`src/rtl/vga_console_writer.sv`:
```
// vga_console_writer: byte-stream terminal front end that turns a character
// stream into single-cycle writes on the VGA character-memory write port,
// keeping its own cursor and handling LF, CR, BS, FF and line wrap.
module vga_console_writer #(
  parameter int         COLS   = 71,
  parameter int         ROWS   = 30,
  parameter logic [2:0] CLR_FG = 3'd7,
  parameter logic [2:0] CLR_BG = 3'd0
) (
  input  logic        clock,
  input  logic        reset,
  input  logic        in_valid,
  input  logic [7:0]  in_data,
  input  logic [2:0]  in_fg,
  input  logic [2:0]  in_bg,
  output logic        in_ready,
  output logic        cm_sel,
  output logic        cm_we,
  output logic [31:0] cm_addr,
  output logic [31:0] cm_din,
  output logic [4:0]  cur_row,
  output logic [6:0]  cur_col
);

  localparam logic [6:0] COL_MAX = 7'(COLS - 1);
  localparam logic [4:0] ROW_MAX = 5'(ROWS - 1);

  localparam logic [7:0] CH_LF = 8'h0A;
  localparam logic [7:0] CH_CR = 8'h0D;
  localparam logic [7:0] CH_BS = 8'h08;
  localparam logic [7:0] CH_FF = 8'h0C;

  typedef enum logic [1:0] {
    IDLE,
    CLR_ROW,
    CLR_ALL
  } state_t;

  state_t      state_q, state_d;
  logic [4:0]  curRow_q, curRow_d;
  logic [6:0]  curCol_q, curCol_d;
  logic [4:0]  scanRow_q, scanRow_d;
  logic [6:0]  scanCol_q, scanCol_d;
  logic        cmWe_q, cmWe_d;
  logic [31:0] cmAddr_q, cmAddr_d;
  logic [31:0] cmDin_q, cmDin_d;

  // Char-mem address of a cell: column in the upper field, row below it.
  function automatic logic [31:0] cellAddr(input logic [4:0] r, input logic [6:0] c);
    return {19'b0, c, r, 1'b0};
  endfunction

  // Char-mem data word: colours above the ASCII code.
  function automatic logic [31:0] cellData(input logic [2:0] bg, input logic [2:0] fg,
                                           input logic [7:0] ch);
    return {18'b0, bg, fg, ch};
  endfunction

  localparam logic [31:0] BLANK = {18'b0, CLR_BG, CLR_FG, 8'h20};

  // Row that the cursor moves to on a newline, wrapping at the bottom.
  logic [4:0] nextRow;
  assign nextRow = (curRow_q == ROW_MAX) ? 5'd0 : curRow_q + 5'd1;

  // Next-state logic: decide the cursor move and the write for this cycle.
  always_comb begin
    state_d   = state_q;
    curRow_d  = curRow_q;
    curCol_d  = curCol_q;
    scanRow_d = scanRow_q;
    scanCol_d = scanCol_q;
    cmWe_d    = 1'b0;
    cmAddr_d  = cmAddr_q;
    cmDin_d   = cmDin_q;

    unique case (state_q)
      IDLE: begin
        if (in_valid) begin
          if (in_data >= 8'h20 && in_data <= 8'h7E) begin
            cmWe_d   = 1'b1;
            cmAddr_d = cellAddr(curRow_q, curCol_q);
            cmDin_d  = cellData(in_bg, in_fg, in_data);
            if (curCol_q < COL_MAX) begin
              curCol_d = curCol_q + 7'd1;
            end else begin
              curRow_d  = nextRow;
              curCol_d  = 7'd0;
              scanRow_d = nextRow;
              scanCol_d = 7'd0;
              state_d   = CLR_ROW;
            end
          end else if (in_data == CH_LF) begin
            curRow_d  = nextRow;
            curCol_d  = 7'd0;
            scanRow_d = nextRow;
            scanCol_d = 7'd0;
            state_d   = CLR_ROW;
          end else if (in_data == CH_CR) begin
            curCol_d = 7'd0;
          end else if (in_data == CH_BS) begin
            if (curCol_q != 7'd0) begin
              curCol_d = curCol_q - 7'd1;
              cmWe_d   = 1'b1;
              cmAddr_d = cellAddr(curRow_q, curCol_q - 7'd1);
              cmDin_d  = BLANK;
            end
          end else if (in_data == CH_FF) begin
            curRow_d  = 5'd0;
            curCol_d  = 7'd0;
            scanRow_d = 5'd0;
            scanCol_d = 7'd0;
            state_d   = CLR_ALL;
          end
        end
      end

      CLR_ROW: begin
        cmWe_d   = 1'b1;
        cmAddr_d = cellAddr(scanRow_q, scanCol_q);
        cmDin_d  = BLANK;
        if (scanCol_q == COL_MAX) begin
          state_d = IDLE;
        end else begin
          scanCol_d = scanCol_q + 7'd1;
        end
      end

      CLR_ALL: begin
        cmWe_d   = 1'b1;
        cmAddr_d = cellAddr(scanRow_q, scanCol_q);
        cmDin_d  = BLANK;
        if (scanCol_q == COL_MAX) begin
          scanCol_d = 7'd0;
          if (scanRow_q == ROW_MAX) begin
            state_d = IDLE;
          end else begin
            scanRow_d = scanRow_q + 5'd1;
          end
        end else begin
          scanCol_d = scanCol_q + 7'd1;
        end
      end

      default: begin
        state_d = CLR_ALL;
      end
    endcase
  end

  // State and registered bus outputs; reset aborts any clear and restarts a full one.
  always_ff @(posedge clock) begin
    if (reset) begin
      state_q   <= CLR_ALL;
      curRow_q  <= 5'd0;
      curCol_q  <= 7'd0;
      scanRow_q <= 5'd0;
      scanCol_q <= 7'd0;
      cmWe_q    <= 1'b0;
      cmAddr_q  <= 32'd0;
      cmDin_q   <= 32'd0;
    end else begin
      state_q   <= state_d;
      curRow_q  <= curRow_d;
      curCol_q  <= curCol_d;
      scanRow_q <= scanRow_d;
      scanCol_q <= scanCol_d;
      cmWe_q    <= cmWe_d;
      cmAddr_q  <= cmAddr_d;
      cmDin_q   <= cmDin_d;
    end
  end

  assign in_ready = (state_q == IDLE);
  assign cm_we    = cmWe_q;
  assign cm_sel   = cmWe_q;
  assign cm_addr  = cmAddr_q;
  assign cm_din   = cmDin_q;
  assign cur_row  = curRow_q;
  assign cur_col  = curCol_q;

endmodule

```
`config.mk`:
```
export PLATFORM = asap7
export DESIGN_NAME = vga_console_writer
export DESIGN_NICKNAME = d
export VERILOG_FILES = /design/src/rtl/vga_console_writer.sv
export SDC_FILE = /design/constraint.sdc
export NUM_CORES = 1
export LEC_CHECK = 0
export ABC_AREA = 1
export CAP_MARGIN = 10
export CORE_UTILIZATION = 45
export CORNER = WC
export DETAILED_ROUTE_END_ITERATION = 7
export DONT_BUFFER_PORTS = 1
export MAX_ROUTING_LAYER = M5
export PLACE_DENSITY = 0.62
export SETUP_SLACK_MARGIN = 20.0
export SYNTH_ARGS = -nofsm -noshare
export SYNTH_HDL_FRONTEND = slang
export SYNTH_SLANG_ARGS = --single-unit
```
`constraint.sdc`:
```
# times in ps, capacitances in fF
create_clock -name clock -period 720 [get_ports clock]
set_input_delay 72 -clock clock [delete_from_list [all_inputs] [get_ports clock]]
set_output_delay 72 -clock clock [all_outputs]
set_load 5 [all_outputs]
```
==> results of run 1 <==
==> Yosys cell counts, drive strengths merged <==
| cell | number | area share |
|---|---|---|
| AOI21 | 46 | 0.094 |
| BUF | 59 | 0.077 |
| DFFHQN | 52 | 0.27 |
| INV | 82 | 0.065 |
| OAI22 | 1 | 0.0026 |
| XNOR2 | 1 | 0.0028 |
| OR2 | 1 | 0.0015 |
| OA21 | 1 | 0.0018 |
| TIELO | 1 | 0.00077 |
| OAI21 | 46 | 0.094 |
| NOR3 | 6 | 0.017 |
| NAND3 | 6 | 0.017 |
| AND3 | 13 | 0.020 |
| AO21 | 36 | 0.055 |
| AND2 | 14 | 0.023 |
| XOR2 | 13 | 0.037 |
| AOI22 | 2 | 0.0051 |
| OR3 | 9 | 0.014 |
| AO22 | 4 | 0.0092 |
| NAND2 | 56 | 0.087 |
| NOR2 | 70 | 0.11 |
==> repair_timing <==
action / CTS / global route
setup buffers: 0 / 0
hold endpoints to repair: 39 / 3
hold buffers: 7 / 3
==> area by class of cell <==
cell class / count / area, um2
clock buffer: 7 / 1.15
clock inverter: 1 / 0.0729
sequential: 52 / 15.2
tap: 82 / 2.39
multi-input combinational: 325 / 33.7
tie: 39 / 1.71
fill: 679 / 64.8
timing repair buffer: 14 / 1.11
inverter: 82 / 3.69
==> layout by cell type, fill, tap and decap left out, types with 12 or more instances in the layout <==
cell       n
INVx1     77
NOR2x1    67
NAND2x1   55
DFFHQNx1  52
OAI21x1   46
AOI21x1   46
TIELOx1   39
AO21x1    36
AND2x2    13
AND3x1    13
XOR2x2    13
BUFx2     12
==> per-stage QoR <==
stage	instance area, um2	instances	setup WS [ps]	power (W)
3_5_place_dp	56.9	584	158	0.0000876
6_report	58.9	602	165	0.000135
5_1_grt	58.9	602	142	0.000139
3_3_place_gp	56.9	584	168	0.0000875
4_1_cts	58.7	599	165	0.000135
2_1_floorplan	58.6	557	261	0.0000909
==> worst min path at each step <==
stage                     from    endpoint  cells past startpoint
finish                   reset  cm_addr[1]                      3
global placement         reset   cm_din[0]                      1
CTS                   in_fg[1]   cm_din[9]                      3
global route        in_data[5]   cm_din[5]                      3
floorplan            cm_din[5]   cm_din[5]                      1
detailed placement       reset   cm_din[0]                      1
==> registers in the layout, indices dropped and copies added (netlist names) <==
register   count
cm_addr       12
cur_col        7
cm_sel         1
scanRow_q      5
scanCol_q      7
state_q        2
cm_din        13
cur_row        5
==> routing by layer <==
layer	global-route usage	up-vias
M5	0.0184	0
M6	-	0
M4	0.0227	55
M3	0.145	179
M2	0.171	1974
M7	-	-
M1	-	1552
==> cell families after synthesis <==
group / share of synthesized area
AOI/OAI and AO/OA: 0.262
xor gates and xnor gates: 0.0394
buffers and inverters: 0.142
DFF: 0.266
other: 0.000768
and+or+nand+nor: 0.289
==> power groups by stage <==
| stage | Combinational [W] | Sequential, W | Clock (W) |
|---|---|---|---|
| detailed placement | 0.0000160 | 0.0000716 | 0 |
| floorplan | 0.0000194 | 0.0000714 | 0 |
| CTS | 0.0000178 | 0.0000687 | 0.0000490 |
| global route | 0.0000190 | 0.0000687 | 0.0000509 |
| finish | 0.0000181 | 0.0000687 | 0.0000480 |
| global placement | 0.0000159 | 0.0000716 | 0 |
==> worst min-delay path: stages <==
cell and delay (ps):
INVx1 20, OAI21x1 17, AOI21x1 12
==> metrics.txt, run 1 <==
status finished clean; unrepaired setup endpoints after global routing no; CTS root buf BUFx4; Avg Inst Size Synth 0.110 um2; total grt overflow 0; Pwr Density 2290 nW/um2; worst-path fanout max 15; worst r2r dst cm_din[0]; r2r setup slk 165 ps; number of core rows 41; Pins Over Slew Limit 0; # diodes 0; via count 3760; R2R cell count 6; largest net degree at the start of global routing 42; worst-case clock buffer depth 2; Top Layer Used M5; Critical Path RT 789 ps; CP top delay family simple AND/OR/NAND/NOR gates; I/O pins 96; CP startpoint kind flop; Final TNS setup 0 ps; Initial Utilization 0.460; slowest stage delay, CP 136 ps; Cell variety after synth 27; Overall Global Routing Usage 0.0955; WP buf/inv 2; routed wl M3 497 um; HPWL Detailed 839 um; fin crit period 555 ps; wl on M2 437 um; synthesized cell area 56.9 um2; Least-Margin Pin Slew 222 ps; Final setup viols 0; Die Wd 13.2 um; max cap viols 0; drt drc 0; vias in the first global route 3582; nature of the critical path endpoint flop; Switching Share 0.270; Setup CP Type reg -> reg; Hold WC Path Type in -> reg; final WL 1.05 mm; Crit path top cell by count BUFx2; CP Depth 6; final hold vios 0; H-Tree Level Count 2; Critical Path Start state_q[0]; relative slew slack 0.307; Layout Utilization 0.476; CTS buffer count 5; sequential area share after synthesis 0.266; CP cell instances AND2x2, BUFx2, AND3x1, NAND2x1, AOI21x1, BUFx2; CTS clk-pin slew, worst paths 45 ps; Int Power 0.0000976 W; Static Leak 706 nW; period utilization 0.771; Reg power frac 0.510; clock share of power 0.356; core box area 124 um2; Pre-Repair DR Iteration Count 3; M4 WL 73 um; VDD IR max 1480 uV; Final Net Count 536; Ys Warns 1; CP max stage cell DFFHQNx1; area grow syn2layout 3.51%; Port-buffer cells 0; Placer Congestion 0.553; crit path capture cm_din[0]; Chip Height 13.2 um; layout cell share with drive strength beyond 1 0.117; number of synthesized register bits 52; CTS sink cnt 52; fmax 1.80 GHz; first-pass GRT wire length 1.70 mm; Vias/cell 6.25; Post-Synthesis Cells 519; RR Startpoint state_q[0]; Final Hold Slack 8.31 ps; Max Clock Skew 5.70 ps; Comb power frac 0.134; die area 176 um2; later-pin clock latency in the skew report 86 ps; Detailed Route Iter0 Violations 39; WL per Instance 1.75 um; data arrival time of the critical path 624 ps; Psw 0.0000364 W; CTS tree done; Detail Route Antenna Nets 0
No activity file was read; power rests on OpenSTA's default activity.
==> inputs of run 2 (changes only) <==
- ABC_AREA: 1 -> 0
- clock period: 720 -> 543 ps (I/O delays scaled with it)
==> metrics.txt, run 2 <==
Initial Utilization 0.462; data arrival time of the critical path 554 ps; nature of the critical path endpoint flop; CP cell instances OR2x2, OR5x1, OA31x2, AO221x1, AO21x1, AOI211x1; synthesized cell area 52.0 um2; worst-path fanout max 10; drt drc 0; relative slew slack 0.410; Least-Margin Pin Slew 189 ps; status finished clean; Synth top area share 0.291; CTS root buf BUFx4; CTS sink cnt 52; VDD IR max 1390 uV; total grt overflow 0; Port-buffer cells 0; first-pass GRT wire length 1.75 mm; max cap viols 0; area grow syn2layout 3.03%; hold_buf cts 13; # diodes 0; final WL 1.13 mm; most frequent cell after synthesis INVx1; Largest register FFs 13; most frequent cells in the layout 72 x INVx1, 52 x DFFHQNx1, 39 x TIELOx1; Int Power 0.000116 W; number of synthesized register bits 52; via count 3953; Overall Global Routing Usage 0.109; worst-case clock buffer depth 2; HPWL Detailed 865 um; Placer Congestion 0.598; fmax 2.06 GHz; Final Net Count 486; Critical Path RT 611 ps; sequential area share after synthesis 0.291; vias in the first global route 3593; CTS clk-pin slew, worst paths 45 ps; Static Leak 691 nW; Ys Warns 1; final hold vios 0; clock share of power 0.307; Detail Route Antenna Nets 0; CP Depth 6; Vias/cell 7.21; Die Wd 12.8 um; Chip Height 12.8 um; core box area 113 um2; Psw 0.0000452 W; worst hold path depth 3; fin crit period 485 ps; unrepaired setup endpoints after global routing no; Pins Over Slew Limit 0; largest net degree at the start of global routing 20; Comb power frac 0.134; CP startpoint kind flop; number of core rows 39; layout cell share with drive strength beyond 1 0.294; CTS tree done; post-CTS setup buffer count 0; Layout Utilization 0.476; die area 163 um2; CP top delay family compound AO/OA/AOI/OAI gates; Setup CP Type reg -> reg; Hold WC Path Type in -> reg; Max Clock Skew 7.51 ps; CP max stage cell DFFHQNx1; I/O pins 96; Switching Share 0.279; Cell variety after synth 38; later-pin clock latency in the skew report 89 ps; Main synth FF type DFFHQNx1; Final TNS setup 0 ps; H-Tree Level Count 2; WL per Instance 2.06 um; Post-Synthesis Cells 463; CTS buffer count 5; Pre-Repair DR Iteration Count 4; area leader, netlist DFFHQNx1; R2R cell count 6; Detailed Route Iter0 Violations 73; Avg Inst Size Synth 0.112 um2; Pwr Density 3020 nW/um2; Async SR Flop Fraction 0; most common cell after layout, fill and taps aside INVx1; Final setup viols 0; slowest stage delay, CP 115 ps; period utilization 0.894; post-CTS sizing 0; Reg power frac 0.559; Post-synth top cells 72 x INVx1, 63 x BUFx2, 52 x DFFHQNx1; WP buf/inv 0; Area contributors post-synth DFFHQNx1 29%, BUFx2 8.8%, INVx1 6.1%
[run 2: metal layers]
| metal | up-vias | track usage | routed length [um] |
|---|---|---|---|
| M2 | 2082 | 0.183 | 425 |
| M5 | 0 | 0.0251 | 34 |
| M3 | 306 | 0.169 | 539 |
| M1 | 1513 | - | - |
| M4 | 52 | 0.0311 | 131 |
| M6 | 0 | - | 0 |
| M7 | - | - | 0 |
[run 2: logic make-up after synthesis]
kind of cell              count (synthesis)  share of synthesized area
DFF                                      52                      0.291
buffers and inverters                   148                      0.175
AOI/OAI and AO/OA                       124                      0.277
xor gates and xnor gates                  8                     0.0247
other                                     1                   0.000841
and+or+nand+nor                         130                      0.231
[run 2: path summary, 6_finish.rpt]
kind,from,end,slack (ps)
worst min-delay path,in_data[5],cm_din[5],8
worst max-delay path,scanCol_q[1],scanRow_q[4],58
worst max register to register,scanCol_q[1],scanRow_q[4],58
worst min register to register,cm_addr[10],cm_addr[10],87
[run 2: per-stage QoR]
step           instances  total power, W  setup slack [ps]  instance area, um2  hold slack [ps]
6_report             548        0.000162              57.5                53.6             7.93
5_1_grt              548        0.000166              40.0                53.6             5.41
4_1_cts              548        0.000162              58.5                53.6             4.91
3_5_place_dp         527        0.000114              59.5                51.8             53.5
3_3_place_gp         527        0.000114              62.1                51.8             52.8
2_1_floorplan        501        0.000118              66.6                53.7             82.5
[run 2: power by group through the flow]
stage / registers (W) / clock network, W / logic [W]
finish: 0.0000905 / 0.0000496 / 0.0000218
global route: 0.0000905 / 0.0000526 / 0.0000226
CTS: 0.0000905 / 0.0000504 / 0.0000215
detailed placement: 0.0000943 / 0 / 0.0000195
global placement: 0.0000943 / 0 / 0.0000194
floorplan: 0.0000941 / 0 / 0.0000235
[run 2: worst min-delay path, delay by kind of cell]
kind | cells | cell delay [ps]
AOI/OAI and AO/OA | 1 | 37
buffers and inverters | 2 | 28
[run 2: area by class of cell]
type                            instances  area, um2
Fill cell                             566       59.0
Multi-Input combinational cell        262       27.7
Sequential cell                        52       15.2
Inverter                               72       3.15
Timing Repair Buffer                   37       2.71
Tap cell                               78       2.27
Tie cell                               39       1.71
Clock buffer                            7      0.787
Clock inverter                          1     0.0729
==> inputs of run 3 (changes only) <==
- PLACE_DENSITY: 0.62 -> 0.64
- clock period: 543 -> 420 ps (I/O delays scaled with it)
==> metrics.txt, run 3 (same netlist as run 2, synthesis figures left out) <==
status complete, but fails checks; violated checks negative setup slack; Setup CP Type reg -> reg; total grt overflow 0; drt drc 0; Final Net Count 552; Pre-Repair DR Iteration Count 4; Detailed Route Iter0 Violations 132; relative slew slack 0.507; period utilization 1.02; Chip Height 12.8 um; Vias/cell 7.06; Overall Global Routing Usage 0.113; CTS clk-pin slew, worst paths 48 ps; Hold WC Path Type in -> reg; unrepaired setup endpoints after global routing yes; final hold vios 0; layout cell share with drive strength beyond 1 0.414; CTS sink cnt 52; final WL 1.22 mm; Pins Over Slew Limit 0; Layout Utilization 0.544; first-pass GRT wire length 1.85 mm; core box area 113 um2; # diodes 0; Die Wd 12.8 um; WL per Instance 1.99 um; max cap viols 0; M4 WL 139 um; worst-path fanout max 8; Initial Utilization 0.462; nature of the critical path endpoint flop; Pwr Density 3690 nW/um2; Least-Margin Pin Slew 158 ps; Final Total Pwr 0.000226 W; vias in the first global route 3923; CTS root buf BUFx4; Max Clock Skew 7.59 ps; largest net degree at the start of global routing 28; Finished Layout Cells 614; data arrival time of the critical path 495 ps; final setup margin -6.84 ps; I/O pins 96; Final setup viols 13; worst-case clock buffer depth 2; area grow syn2layout 17.6%; die area 163 um2; most frequent cells in the layout 74 x BUFx2, 67 x INVx1, 52 x DFFHQNx1; Critical Path RT 488 ps; routed wl M3 586 um; fmax 2.34 GHz; via count 4337; Static Leak 902 nW; Setup WS pre-CTS -22.4 ps; H-Tree Level Count 2; most common cell after layout, fill and taps aside BUFx2; VDD IR max 2560 uV; Detail Route Antenna Nets 0; Port-buffer cells 0; Final TNS setup -40.0 ps; CTS tree done; HPWL Detailed 903 um; Placer Congestion 0.612; CP startpoint kind flop; CTS buffer count 5; wl on M2 448 um; number of core rows 39; Largest register FFs 13; later-pin clock latency in the skew report 87 ps; fin crit period 427 ps; placed insts 574
==> run 3: cell count changes in the layout (fill, tap and decap cells not counted), moves of 7 or more <==
| cell | before | now |
|---|---|---|
| AND2x2 | 30 | 23 |
| BUFx3 | 1 | 15 |
| AND2x4 | 0 | 7 |
| BUFx6f | 0 | 9 |
| BUFx2 | 37 | 74 |
==> run 3: final timing paths <==
| path | from | to | slack, ps | depth (start not counted) |
|---|---|---|---|---|
| setup / recovery | cur_col[4] | cm_din[4] | -7 | 8 |
| hold / removal | in_fg[1] | cm_din[9] | 2 | 4 |
| setup reg to reg | cur_col[4] | cm_din[4] | -7 | 8 |
| hold reg to reg | cm_addr[7] | cm_addr[7] | 86 | 1 |
==> run 3: metrics by stage <==
step	instance area, um2	hold slack [ps]
global route	61.2	1.33
finish	61.2	2.06
CTS	59.3	-62.8
detailed placement	55.9	39.1
floorplan	54.4	73.6
global placement	55.9	38.8
==> run 3: worst max-delay path, stage by stage (launching register included) <==
cell      delay, ps
DFFHQNx1         93
AND5x2           67
AND3x1           42
OAI21x1          26
BUFx3            37
AOI21x1          30
BUFx6f           39
AO32x1           40
AND2x2           31
==> run 3: final cells by class <==
type | count | area, um2
clock buffer | 7 | 1.02
clock inverter | 1 | 0.102
fill | 585 | 51.4
inverter | 72 | 3.24
multi-input combinational | 264 | 29.1
sequential | 52 | 15.2
tap | 78 | 2.27
tie | 39 | 1.71
timing repair buffer | 101 | 8.56
==> run 3: timing repair <==
| action | CTS | global route |
|---|---|---|
| hold endpoints to repair | 28 | 17 |
| hold buffers | 11 | 5 |
| cloned | 1 | 3 |
| setup buffers | 9 | 3 |
| gates resized for setup | 20 | 25 |
| setup endpoints to repair | 48 | 52 |
| pin swaps | 14 | 29 |
==> run 3: report_power, final <==
group	switching (W)	leakage, nW	internal, W
combinational	0.0000218	745	0.00000901
clock	0.0000391	20.9	0.0000387
sequential	0.000000650	135	0.000115
==> run 3: layer usage <==
layer / global-route usage / share of wire
M6: - / 0
M7: - / 0
M5: 0.0246 / 0.039
M4: 0.0321 / 0.11
M3: 0.181 / 0.48
M2: 0.184 / 0.37
